$ cat src/rtl/hazard_pkg.sv
// hazard_pkg
//   Shared types and defaults for the pipeline hazard sequencer.
//   - hz_state_t   : sequencer FSM states
//   - stage_ctrl_t : enable/flush pair for one pipeline register
//   - REG_W_DEFAULT, CNT_W_DEFAULT : default widths
package hazard_pkg;

  localparam int REG_W_DEFAULT = 5;
  localparam int CNT_W_DEFAULT = 32;

  typedef enum logic [1:0] {
    RUN    = 2'd0,
    DWAIT  = 2'd1,
    DDONE  = 2'd2,
    HALTED = 2'd3
  } hz_state_t;

  typedef struct packed {
    logic en;
    logic flush;
  } stage_ctrl_t;

endpackage

$ cat src/rtl/hazard_detect.sv
// hazard_detect
//   Combinational load-use comparator. Flags when the load sitting in ID/EX
//   writes a register the IF/ID instruction reads. Register 0 is hardwired
//   to zero, so a load targeting it never creates a dependency.
// Ports:
//   dx_dREN     in  ID/EX instr is a load
//   dx_wsel     in  ID/EX destination register
//   fd_rs/fd_rt in  IF/ID source registers
//   fd_uses_rt  in  IF/ID instr reads rt
//   load_use    out hazard detected
module hazard_detect
  import hazard_pkg::*;
#(
  parameter int REG_W = REG_W_DEFAULT
) (
  input  logic             dx_dREN,
  input  logic [REG_W-1:0] dx_wsel,
  input  logic [REG_W-1:0] fd_rs,
  input  logic [REG_W-1:0] fd_rt,
  input  logic             fd_uses_rt,
  output logic             load_use
);

  logic rs_match;
  logic rt_match;

  assign rs_match = (dx_wsel == fd_rs);
  assign rt_match = fd_uses_rt & (dx_wsel == fd_rt);
  assign load_use = dx_dREN & (dx_wsel != '0) & (rs_match | rt_match);

endmodule

$ cat src/rtl/pipe_hazard_ctrl.sv
// pipe_hazard_ctrl
//   Central sequencer for the PC and the IF/ID, ID/EX, EX/MEM, MEM/WB pipeline
//   registers. Derives per-stage enable/flush from cache hits, load-use
//   hazards, control redirects and halt; remembers a completed data access
//   (DDONE) so it is not re-requested while the I-side is still stalled;
//   latches halt until reset.
//   Optional macro HAZARD_PERF_EN adds wrapping stall/bubble/flush counters.
// Ports:
//   CLK, RST (async, active-high)
//   ihit, dhit                       cache hits this cycle
//   fd_rs, fd_rt, fd_uses_rt         IF/ID source operands
//   dx_dREN, dx_wsel                 ID/EX load and destination
//   xm_dREN, xm_dWEN, xm_redirect, xm_halt   EX/MEM status
//   pc_en, {fd,dx,xm,mw}_en/_flush   pipeline control (flush beats enable)
//   dmem_req                         gated data-cache request
//   halted                           sticky halt
//   stall_cnt, bubble_cnt, flush_cnt (HAZARD_PERF_EN only)
// All outputs are combinational from state and inputs, and forced to 0
// while RST is high.
module pipe_hazard_ctrl
  import hazard_pkg::*;
#(
  parameter int REG_W = REG_W_DEFAULT
`ifdef HAZARD_PERF_EN
  ,
  parameter int CNT_W = CNT_W_DEFAULT
`endif
) (
  input  logic             CLK,
  input  logic             RST,
  input  logic             ihit,
  input  logic             dhit,
  input  logic [REG_W-1:0] fd_rs,
  input  logic [REG_W-1:0] fd_rt,
  input  logic             fd_uses_rt,
  input  logic             dx_dREN,
  input  logic [REG_W-1:0] dx_wsel,
  input  logic             xm_dREN,
  input  logic             xm_dWEN,
  input  logic             xm_redirect,
  input  logic             xm_halt,
  output logic             pc_en,
  output logic             fd_en,
  output logic             dx_en,
  output logic             xm_en,
  output logic             mw_en,
  output logic             fd_flush,
  output logic             dx_flush,
  output logic             xm_flush,
  output logic             mw_flush,
  output logic             dmem_req,
  output logic             halted
`ifdef HAZARD_PERF_EN
  ,
  output logic [CNT_W-1:0] stall_cnt,
  output logic [CNT_W-1:0] bubble_cnt,
  output logic [CNT_W-1:0] flush_cnt
`endif
);

  hz_state_t   state_reg;
  hz_state_t   state_next;

  logic        mem_op;
  logic        done_q;
  logic        in_halted;
  logic        mem_ok;
  logic        adv;
  logic        load_use;

  logic        pc_c;
  stage_ctrl_t fd_c;
  stage_ctrl_t dx_c;
  stage_ctrl_t xm_c;
  stage_ctrl_t mw_c;

  hazard_detect #(
    .REG_W (REG_W)
  ) u_detect (
    .dx_dREN    (dx_dREN),
    .dx_wsel    (dx_wsel),
    .fd_rs      (fd_rs),
    .fd_rt      (fd_rt),
    .fd_uses_rt (fd_uses_rt),
    .load_use   (load_use)
  );

  assign mem_op    = xm_dREN | xm_dWEN;
  assign done_q    = (state_reg == DDONE);
  assign in_halted = (state_reg == HALTED);
  // In DDONE the data side already finished, so only the I-side gates advance.
  assign mem_ok    = ~mem_op | dhit | done_q;
  assign adv       = ihit & mem_ok & ~in_halted;

  always_ff @(posedge CLK or posedge RST) begin
    if (RST) begin
      state_reg <= RUN;
    end else begin
      state_reg <= state_next;
    end
  end

  always_comb begin
    state_next = state_reg;
    case (state_reg)
      RUN, DWAIT: begin
        if (adv) begin
          state_next = xm_halt ? HALTED : RUN;
        end else if (mem_op & dhit) begin
          // data finished but the I-side is stalled: remember it
          state_next = DDONE;
        end else if (mem_op) begin
          state_next = DWAIT;
        end else begin
          state_next = RUN;
        end
      end
      DDONE: begin
        if (adv) begin
          state_next = xm_halt ? HALTED : RUN;
        end
      end
      HALTED:  state_next = HALTED;
      default: state_next = RUN;
    endcase
  end

  // Stage control. Priority: halt > redirect > load-use > normal advance.
  // Without adv every register holds (all zero).
  always_comb begin
    pc_c = 1'b0;
    fd_c = '0;
    dx_c = '0;
    xm_c = '0;
    mw_c = '0;
    if (adv) begin
      if (xm_halt) begin
        // halt retires into MEM/WB; younger work is frozen, EX/MEM cleared
        mw_c.en    = 1'b1;
        xm_c.flush = 1'b1;
      end else if (xm_redirect) begin
        // younger instrs (including any load-use victim) are squashed
        pc_c = 1'b1;
        fd_c = '{en: 1'b1, flush: 1'b1};
        dx_c = '{en: 1'b1, flush: 1'b1};
        xm_c = '{en: 1'b1, flush: 1'b1};
        mw_c.en = 1'b1;
      end else if (load_use) begin
        // hold PC and IF/ID, inject a bubble into ID/EX
        dx_c    = '{en: 1'b1, flush: 1'b1};
        xm_c.en = 1'b1;
        mw_c.en = 1'b1;
      end else begin
        pc_c    = 1'b1;
        fd_c.en = 1'b1;
        dx_c.en = 1'b1;
        xm_c.en = 1'b1;
        mw_c.en = 1'b1;
      end
    end
  end

  assign pc_en    = ~RST & pc_c;
  assign fd_en    = ~RST & fd_c.en;
  assign dx_en    = ~RST & dx_c.en;
  assign xm_en    = ~RST & xm_c.en;
  assign mw_en    = ~RST & mw_c.en;
  assign fd_flush = ~RST & fd_c.flush;
  assign dx_flush = ~RST & dx_c.flush;
  assign xm_flush = ~RST & xm_c.flush;
  assign mw_flush = ~RST & mw_c.flush;
  assign dmem_req = ~RST & mem_op & ~done_q & ~in_halted;
  assign halted   = ~RST & in_halted;

`ifdef HAZARD_PERF_EN
  logic [CNT_W-1:0] stall_cnt_reg;
  logic [CNT_W-1:0] bubble_cnt_reg;
  logic [CNT_W-1:0] flush_cnt_reg;
  logic             bubble_ev;
  logic             redirect_ev;

  assign bubble_ev   = adv & ~xm_halt & ~xm_redirect & load_use;
  assign redirect_ev = adv & ~xm_halt & xm_redirect;

  always_ff @(posedge CLK or posedge RST) begin
    if (RST) begin
      stall_cnt_reg  <= '0;
      bubble_cnt_reg <= '0;
      flush_cnt_reg  <= '0;
    end else if (!in_halted) begin
      if (!adv) begin
        stall_cnt_reg <= stall_cnt_reg + 1'b1;
      end
      if (bubble_ev) begin
        bubble_cnt_reg <= bubble_cnt_reg + 1'b1;
      end
      if (redirect_ev) begin
        flush_cnt_reg <= flush_cnt_reg + 1'b1;
      end
    end
  end

  assign stall_cnt  = stall_cnt_reg;
  assign bubble_cnt = bubble_cnt_reg;
  assign flush_cnt  = flush_cnt_reg;
`endif

endmodule

$ cat config.mk
export PLATFORM = ihp-sg13g2
export DESIGN_NAME = pipe_hazard_ctrl
export DESIGN_NICKNAME = d
export VERILOG_FILES = /design/src/rtl/hazard_pkg.sv /design/src/rtl/hazard_detect.sv /design/src/rtl/pipe_hazard_ctrl.sv
export SDC_FILE = /design/constraint.sdc
export NUM_CORES = 1
export LEC_CHECK = 0
export ABC_AREA = 0
export ABC_CLOCK_PERIOD_IN_PS = 3400
export BUFFER_PORTS_ARGS = -buffer_cell sg13g2_buf_1
export CAP_MARGIN = 0
export CORE_AREA = 17 17 80 83
export DETAILED_ROUTE_END_ITERATION = 7
export DIE_AREA = 0 0 97 100
export PLACE_DENSITY = 0.36
export SETUP_SLACK_MARGIN = 0.2
export SYNTH_ARGS = -nofsm -noshare
export SYNTH_HDL_FRONTEND = slang
export SYNTH_SLANG_ARGS = --single-unit
$ cat constraint.sdc
create_clock -name CLK -period 3.4 [get_ports CLK]
set_clock_uncertainty 0.15 [all_clocks]
set_input_delay 1.02 -clock CLK [delete_from_list [all_inputs] [get_ports CLK]]
set_output_delay 1.02 -clock CLK [all_outputs]
set_load 0.03 [all_outputs]
==> impl_metrics.json, run 1 <==
{
  "reg2reg_slack_ns": 2.66,
  "grt_pass1_vias": 476,
  "drt-total-wl_um": 1870,
  "tns_ns": 0,
  "worstMarginPinSlew_ns": 0.145,
  "diodes": 0,
  "post-route-drc-count": 0,
  "regToRegStartpoint": "state_reg[1]",
  "dr_wl_metal3_um": 1060,
  "layout_commonest_cell": "buf_1",
  "wl_metal2_um": 796,
  "cts_tree": "done",
  "synth_area_per_cell_um2": 11.9,
  "die_h_um": 100,
  "crit_start": "dx_wsel[4]",
  "leakagePower_nw": 184,
  "largest_register_ffs": 2,
  "grt_pass1_wl_um": 2950,
  "path_class": "in2out",
  "dp_hpwl_um": 1660,
  "status": "complete, no violations",
  "finalSetupViolCount": 0,
  "grt_use_total": 0.0298,
  "worstPathRequired_ns": 2.23,
  "critPathLaunchType": "primary input",
  "worstPathMaxFanout": 3,
  "max_slew_margin": 0.942,
  "cts_made_buffers": 3,
  "ys_ff_latch": 2,
  "layout-drive-gt1-share": 0.0732,
  "cap_violations": 0,
  "io-pin-count": 36,
  "gp_congestion": 0.495,
  "final_util": 0.219,
  "worstPathCellList": "buf_1 > xor2_1 > nor4_2 > a22oi_1 > o21ai_1 > and2_1 > buf_1",
  "period_share": 0.887,
  "initial_core_util": 0.152,
  "grt_max_degree": 6,
  "rows": 16,
  "hold_viol_final": 0,
  "fp.dieW_um": 97,
  "ir_drop_mv": 0.332,
  "cp_slowest_cell": "nor4_2",
  "viasPerCell": 5.01,
  "rsz0062_at_grt": "no",
  "final_cell_mix": "buf_1, xor2_1, and2_1",
  "die_area_um2": 9700,
  "cpMostUsedCell": "buf_1",
  "cts-root-buf": "buf_2",
  "clock_latency_ns": 0.13,
  "ctsHoldBuffers": 0,
  "reg2reg_to": "state_reg[0]",
  "ant_nets": 0,
  "dr.first_iter.drc_count": 23,
  "n_tap_cell": 0,
  "hp-class": "reg2reg",
  "n_fill_cell": 284,
  "dr.pass1.iters": 4,
  "cellPowerDensity_nw_per_um2": 152,
  "yosysUniqueCellTypes": 18,
  "cts.sinks": 2,
  "dr.max_layer_used": "Metal4",
  "cts_setup_buffers": 0,
  "area_growth_syn_to_layout_pct": 44.0,
  "clockBufferDepth": 2,
  "drv_fanout": 0,
  "via_count": 411,
  "syn-num-nets": 73,
  "arrival_ns": 1.85,
  "yosysWarnings": 1,
  "cts_resized": 0,
  "final_nets": 109,
  "fmaxAchievable_mhz": 332,
  "gr-total-overflow": 0,
  "path_buf_inv": 2,
  "cp_top_family": "simple AND/OR/NAND/NOR gates",
  "core-area_um2": 3770,
  "critical_path_depth": 7,
  "wl_per_cell_um": 22.8,
  "cts_htree_levels": 1,
  "end_kind": "output port",
  "synthCells": 48,
  "yosysSeqAreaShare": 0.171,
  "fin_crit_ns": 3.02,
  "cpPeakStageDelay_ns": 0.15,
  "routed-wl-metal4_um": 11,
  "syn_area_um2": 573,
  "drv_slew": 0,
  "port_buffers": 34,
  "clkTransAtPathRegs_ns": 0.02,
  "antenna_found_initial": 0,
  "crit_end": "dx_flush",
  "r2r_cells": 2
}
[synth_stat cells]
cell type / count / share of area
buf_1: 3 / 0.038
nand2b_1: 2 / 0.032
a22oi_1: 3 / 0.057
nand2_1: 2 / 0.025
xnor2_1: 1 / 0.025
tielo: 1 / 0.013
nor3_2: 1 / 0.028
inv_1: 3 / 0.028
dfrbpq_1: 2 / 0.17
nor2b_1: 3 / 0.047
nor2_2: 1 / 0.019
nor2_1: 4 / 0.051
xor2_1: 9 / 0.23
nor3_1: 3 / 0.047
and2_1: 5 / 0.079
o21ai_1: 3 / 0.047
or4_1: 1 / 0.025
nor4_2: 1 / 0.038
[power breakdown]
group,switching [W],internal (W)
sequential,0.00000404,0.0000407
combinational,0.0000334,0.0000216
clock,0.00000841,0.0000171
total,0.0000458,0.0000793
[area by class of cell]
type | instances | area, um^2 | area share
clock buffer | 3 | 27.2 | 0.0330
inverter | 3 | 16.3 | 0.0198
multi-input combinational | 39 | 430 | 0.521
sequential | 2 | 98.0 | 0.119
tie | 1 | 7.26 | 0.00879
timing repair buffer | 34 | 247 | 0.299
[per-stage QoR]
| stage | cells | setup slack (ns) | cell area, um^2 | hold WS, ns | total power, W |
|---|---|---|---|---|---|
| floorplan | 48 | 0.294 | 573 | 0.145 | 0.0000808 |
| finish | 82 | 0.384 | 826 | 0.190 | 0.000125 |
| detailed placement | 79 | 0.375 | 798 | 0.187 | 0.000101 |
| global route | 82 | 0.303 | 826 | 0.213 | 0.000135 |
| CTS | 82 | 0.368 | 826 | 0.193 | 0.000127 |
| global placement | 79 | 0.385 | 798 | 0.184 | 0.000101 |
[metal layers]
metal | GRT usage | vias to the layer above
Metal4 | 0 | 0
Metal2 | 0.0671 | 185
Metal3 | 0.0536 | 2
Metal1 | - | 224
Metal5 | 0 | -
[cells by family after synthesis]
family                    share of synthesized area
and+or+nand+nor                               0.392
other                                        0.0127
buffers and inverters                        0.0665
DFF                                           0.171
xor gates and xnor gates                      0.253
AOI/OAI and AO/OA                             0.104
[worst reg2reg max path, stage by stage (launching register included)]
cell and delay (ns):
dfrbpq_1 0.21, nor3_1 0.16, nand2b_1 0.10
[worst min path at each step]
stage                      start            to  slack [ns]  depth (start not counted)
floorplan           state_reg[1]  state_reg[1]        0.14                          2
global placement    state_reg[1]  state_reg[1]        0.18                          2
detailed placement  state_reg[0]  state_reg[1]        0.19                          2
CTS                 state_reg[1]  state_reg[1]        0.19                          2
global route        state_reg[1]  state_reg[1]        0.21                          2
finish              state_reg[0]  state_reg[1]        0.19                          2
Note: power is estimated with default switching activity, not from simulation.
==> run 2: changes to the inputs <==
--- a/config.mk
+++ b/config.mk
@@ -7,12 +7,13 @@
 export LEC_CHECK = 0
 export ABC_AREA = 0
 export ABC_CLOCK_PERIOD_IN_PS = 3400
-export BUFFER_PORTS_ARGS = -buffer_cell sg13g2_buf_1
 export CAP_MARGIN = 0
-export CORE_AREA = 17 17 80 83
+export CORE_AREA = 24 24 87 90
 export DETAILED_ROUTE_END_ITERATION = 7
-export DIE_AREA = 0 0 97 100
-export PLACE_DENSITY = 0.36
+export DIE_AREA = 0 0 111 114
+export DONT_BUFFER_PORTS = 1
+export MAX_ROUTING_LAYER = Metal4
+export PLACE_DENSITY = 0.3
 export SETUP_SLACK_MARGIN = 0.2
 export SYNTH_ARGS = -nofsm -noshare
 export SYNTH_HDL_FRONTEND = slang
==> run 2 against run 1 <==
Sequential share of layout area increased by 4.6 points. Setup slack improved by 0.090 ns. Clock power decreased by 3%. Design area decreased by 28%. Maximum frequency increased by 3.1%. Wire length decreased by 4.4%. Global-route usage decreased by 0.14 points. Via count decreased by 26%. Largest cell class unchanged.
==> impl_metrics.json, run 2 (synthesized netlist as in run 1, its figures left out) <==
{
  "status": "complete, no violations",
  "cts_htree_levels": 1,
  "viasPerCell": 6.06,
  "largest_register_ffs": 2,
  "final_util": 0.156,
  "final_nets": 77,
  "final_area_um2": 595,
  "reg2reg_to": "state_reg[0]",
  "cap_violations": 0,
  "clock_latency_ns": 0.13,
  "hold_viol_final": 0,
  "reg2reg_slack_ns": 2.68,
  "gr-total-overflow": 0,
  "hold_depth": 2,
  "period_share": 0.861,
  "fin_crit_ns": 2.93,
  "ant_nets": 0,
  "drt-total-wl_um": 1790,
  "cpPeakStageDelay_ns": 0.31,
  "area_growth_syn_to_layout_pct": 3.80,
  "cts_setup_buffers": 0,
  "initial_core_util": 0.151,
  "leakagePower_nw": 199,
  "drv_slew": 0,
  "io-pin-count": 36,
  "layout_commonest_cell": "xor2_1",
  "stdcell_count": 50,
  "die_h_um": 114,
  "dpl_cell_area_um2": 568,
  "port_buffers": 0,
  "grt_max_degree": 6,
  "antenna_found_initial": 0,
  "drv_fanout": 0,
  "critPathLaunchType": "primary input",
  "path_buf_inv": 0,
  "dp_hpwl_um": 1630,
  "cts_made_buffers": 3,
  "dr.pass1.iters": 4,
  "hp-class": "reg2reg",
  "dp_cells": 47,
  "rsz0062_at_grt": "no",
  "hold_end": "state_reg[1]",
  "cts_resized": 0,
  "diodes": 0,
  "cts.sinks": 2,
  "via_count": 303,
  "finalSetupViolCount": 0,
  "cts-root-buf": "buf_2",
  "hold_path_startpoint": "state_reg[1]",
  "regToRegStartpoint": "state_reg[1]",
  "worstPathRequired_ns": 2.23,
  "fmaxAchievable_mhz": 342,
  "grt_pass1_wl_um": 2480,
  "end_kind": "output port",
  "gp_congestion": 0.704,
  "fp.dieW_um": 111,
  "core-area_um2": 3800,
  "worstMarginPinSlew_ns": 0.441,
  "final_cell_mix": "xor2_1, and2_1, nor2_1, buf_2",
  "cp_top_family": "simple AND/OR/NAND/NOR gates",
  "clkTransAtPathRegs_ns": 0.02,
  "max_slew_margin": 0.824,
  "wl_per_cell_um": 35.7,
  "tns_ns": 0,
  "arrival_ns": 1.76,
  "clockBufferDepth": 2,
  "ir_drop_mv": 0.616,
  "worstPathCellList": "nor2_2 > nor3_1 > nor2_1 > and2_1 > nor2b_1",
  "r2r_cells": 2,
  "layout-drive-gt1-share": 0.140,
  "ctsHoldBuffers": 0,
  "worstPathMaxFanout": 4,
  "n_tap_cell": 0,
  "path_class": "in2out",
  "n_fill_cell": 291,
  "cp_slowest_cell": "nor2b_1",
  "cellPowerDensity_nw_per_um2": 187,
  "grt_use_total": 0.0284,
  "die_area_um2": 12700,
  "grt_pass1_vias": 345,
  "post-route-drc-count": 0,
  "cts_tree": "done",
  "dr.first_iter.drc_count": 20,
  "rows": 16
}
## run 2: cell type report
type                       instances  area (um^2)  share of cell area
tie                                1         7.26              0.0122
clock buffer                       3         27.2              0.0457
multi-input combinational         39          430               0.723
sequential                         2         98.0               0.165
inverter                           3         16.3              0.0274
timing repair buffer               2         16.3              0.0274
## run 2: metal layers
layer	wire, um	part of all wire	track usage
Metal5	0	0	-
Metal2	698	0.39	0.0420
Metal4	5	0.0028	0
Metal3	1080	0.61	0.0392
## run 2: tightest hold or removal path: stages (launching register included)
cell and delay, ns:
dfrbpq_1 0.20, inv_1 0.04, a22oi_1 0.05
## run 2: where the power goes
group	total (W)	internal, W	switching, W
Combinational	0.0000420	0.0000148	0.0000272
Clock	0.0000249	0.0000171	0.00000766
Sequential	0.0000445	0.0000407	0.00000387
## run 2: worst max-delay path by stage
stage / startpoint / to / slack, ns / cells after the start
after CTS: xm_dREN / xm_flush / 0.46 / 5
after global placement: xm_dREN / xm_flush / 0.47 / 5
after global routing: xm_dREN / xm_flush / 0.41 / 5
after detailed placement: xm_dREN / xm_flush / 0.46 / 5
after floorplan: xm_dREN / pc_en / 0.29 / 6
final: xm_dREN / xm_flush / 0.47 / 5
## run 2: stage by stage
step / hold WS [ns] / setup slack, ns / power, W
after global routing: 0.222 / 0.413 / 0.000119
final: 0.184 / 0.474 / 0.000111
after floorplan: 0.145 / 0.294 / 0.0000808
after global placement: 0.189 / 0.472 / 0.0000882
after detailed placement: 0.180 / 0.460 / 0.0000872
after CTS: 0.187 / 0.458 / 0.000113
==> run 3: changes to the inputs <==
==> constraint.sdc (replaced) <==
create_clock -name CLK -period 3.4 [get_ports CLK]
set_clock_uncertainty 0.15 [all_clocks]
set_input_delay 0.51 -clock CLK [delete_from_list [all_inputs] [get_ports CLK]]
set_output_delay 0.51 -clock CLK [all_outputs]
set_load 0.03 [all_outputs]
==> run 3 against run 2 <==
Count of clock-buffer cells in the layout unchanged. Via count down 0.99%. Maximum frequency up 32%. Non-clock buffer count down 2. Critical path depth unchanged. Worst hold slack better by 0.0036 ns. Sequential power about the same. Design area down 2.7%. Largest power group unchanged.
==> impl_metrics.json, run 3 (synthesized netlist as in run 1, its figures left out) <==
{
  "clkPwrFrac": 0.230,
  "finalSetupViolCount": 0,
  "tns_ns": 0,
  "dp_hpwl_um": 1690,
  "post-route-drc-count": 0,
  "final_util": 0.152,
  "drv_slew": 0,
  "cts_tree": "done",
  "regToRegStartpoint": "state_reg[1]",
  "port_buffers": 0,
  "path_class": "in2out",
  "dp_cells": 45,
  "drt-total-wl_um": 1880,
  "reg2reg_to": "state_reg[0]",
  "cellPowerDensity_nw_per_um2": 193,
  "wl_metal2_um": 757,
  "cap_violations": 0,
  "largest_register_ffs": 2,
  "die_area_um2": 12700,
  "end_kind": "output port",
  "worstPathRequired_ns": 2.74,
  "cts_htree_levels": 1,
  "core-area_um2": 3800,
  "dr.pass1.iters": 2,
  "ctsHoldBuffers": 0,
  "intPower_w": 0.0000718,
  "final_nets": 75,
  "leakagePower_nw": 197,
  "cpPeakStageDelay_ns": 0.52,
  "grt_use_total": 0.0294,
  "cts_resized": 0,
  "antenna_found_initial": 0,
  "combPwrFrac": 0.369,
  "grt_max_degree": 6,
  "ir_drop_mv": 0.296,
  "r2r_cells": 2,
  "clock_latency_ns": 0.13,
  "cts-root-buf": "buf_2",
  "die_h_um": 114,
  "layout-drive-gt1-share": 0.125,
  "clockBufferDepth": 2,
  "hold_viol_final": 0,
  "fp.dieW_um": 111,
  "reg2reg_slack_ns": 2.67,
  "worstPathCellList": "nor2_2 > nor3_1 > nor2_1 > and2_1 > nor2b_1",
  "switching_share": 0.356,
  "n_tap_cell": 0,
  "clkTransAtPathRegs_ns": 0.02,
  "grt_pass1_wl_um": 2520,
  "cp_slowest_cell": "nor2b_1",
  "gp_congestion": 0.699,
  "rows": 16,
  "cts.sinks": 2,
  "ant_nets": 0,
  "dr.first_iter.drc_count": 15,
  "initial_core_util": 0.151,
  "stdcell_count": 48,
  "diodes": 0,
  "layout_commonest_cell": "xor2_1",
  "pwr-share-seq": 0.401,
  "period_share": 0.653,
  "dr.max_layer_used": "Metal4",
  "final_cell_mix": "xor2_1, and2_1, nor2_1",
  "viasPerCell": 6.25,
  "max_slew_margin": 0.789,
  "critical_path_depth": 5,
  "area_growth_syn_to_layout_pct": 0.950,
  "cp_top_family": "simple AND/OR/NAND/NOR gates",
  "fmaxAchievable_mhz": 451,
  "grt_pass1_vias": 331,
  "io-pin-count": 36,
  "path_buf_inv": 0,
  "rsz0062_at_grt": "no",
  "dr_wl_metal3_um": 1120,
  "cts_made_buffers": 3,
  "via_count": 300,
  "hp-class": "reg2reg",
  "crit_start": "xm_dREN",
  "worstMarginPinSlew_ns": 0.530,
  "worstPathMaxFanout": 5,
  "arrival_ns": 1.56,
  "cts_setup_buffers": 0,
  "gr-total-overflow": 0,
  "wl_per_cell_um": 39.1,
  "fin_crit_ns": 2.22,
  "crit_end": "pc_en",
  "critPathLaunchType": "primary input",
  "p_sw_w": 0.0000398,
  "drv_fanout": 0,
  "status": "complete, no violations",
  "routed-wl-metal4_um": 1
}
==> run 3: cell count changes in the layout (fill, tap and decap cells not counted) <==
cell	change
buf_1	-1
buf_2	-1
==> run 3: worst min-delay path: cells and delay by family, from the launching register on <==
family          cells  cell delay, ns
compound gates      1            0.05
buf+inv             1            0.04
flops               1            0.21
==> run 3: metrics by stage <==
stage / total power (W) / instance area (um^2) / hold WS (ns) / worst slack [ns]
2_1_floorplan: 0.0000808 / 573 / 0.145 / 1.31
6_report: 0.000112 / 579 / 0.187 / 1.18
5_1_grt: 0.000121 / 579 / 0.212 / 1.08
3_5_place_dp: 0.0000870 / 552 / 0.180 / 1.15
4_1_cts: 0.000114 / 579 / 0.188 / 1.15
3_3_place_gp: 0.0000873 / 552 / 0.187 / 1.16
==> run 3: how the worst min path moves through the flow <==
stage                     slack, ns      endpoint  depth (start not counted)    startpoint
after global placement         0.19  state_reg[1]                          2  state_reg[1]
after detailed placement       0.18  state_reg[1]                          2  state_reg[1]
after global routing           0.21  state_reg[1]                          2  state_reg[1]
after CTS                      0.19  state_reg[1]                          2  state_reg[1]
after floorplan                0.14  state_reg[1]                          2  state_reg[1]
final                          0.19  state_reg[1]                          2  state_reg[1]
==> run 3: cell type report <==
class	instances	area, um^2
sequential	2	98.0
tie	1	7.26
inverter	3	16.3
multi-input combinational	39	430
clock buffer	3	27.2
fill	304	3220
==> run 3: power by group through the flow <==
stage	logic, W	clock network, W	registers [W]
after global routing	0.0000457	0.0000293	0.0000458
after CTS	0.0000421	0.0000267	0.0000449
after detailed placement	0.0000419	0	0.0000451
after floorplan	0.0000374	0	0.0000434
after global placement	0.0000419	0	0.0000453
final	0.0000413	0.0000258	0.0000448
==> run 3: per-layer routing <==
metal | GRT usage | up-vias
Metal1 | - | 156
Metal2 | 0.0424 | 142
Metal3 | 0.0415 | 2
Metal4 | 0 | 0
Metal5 | - | -
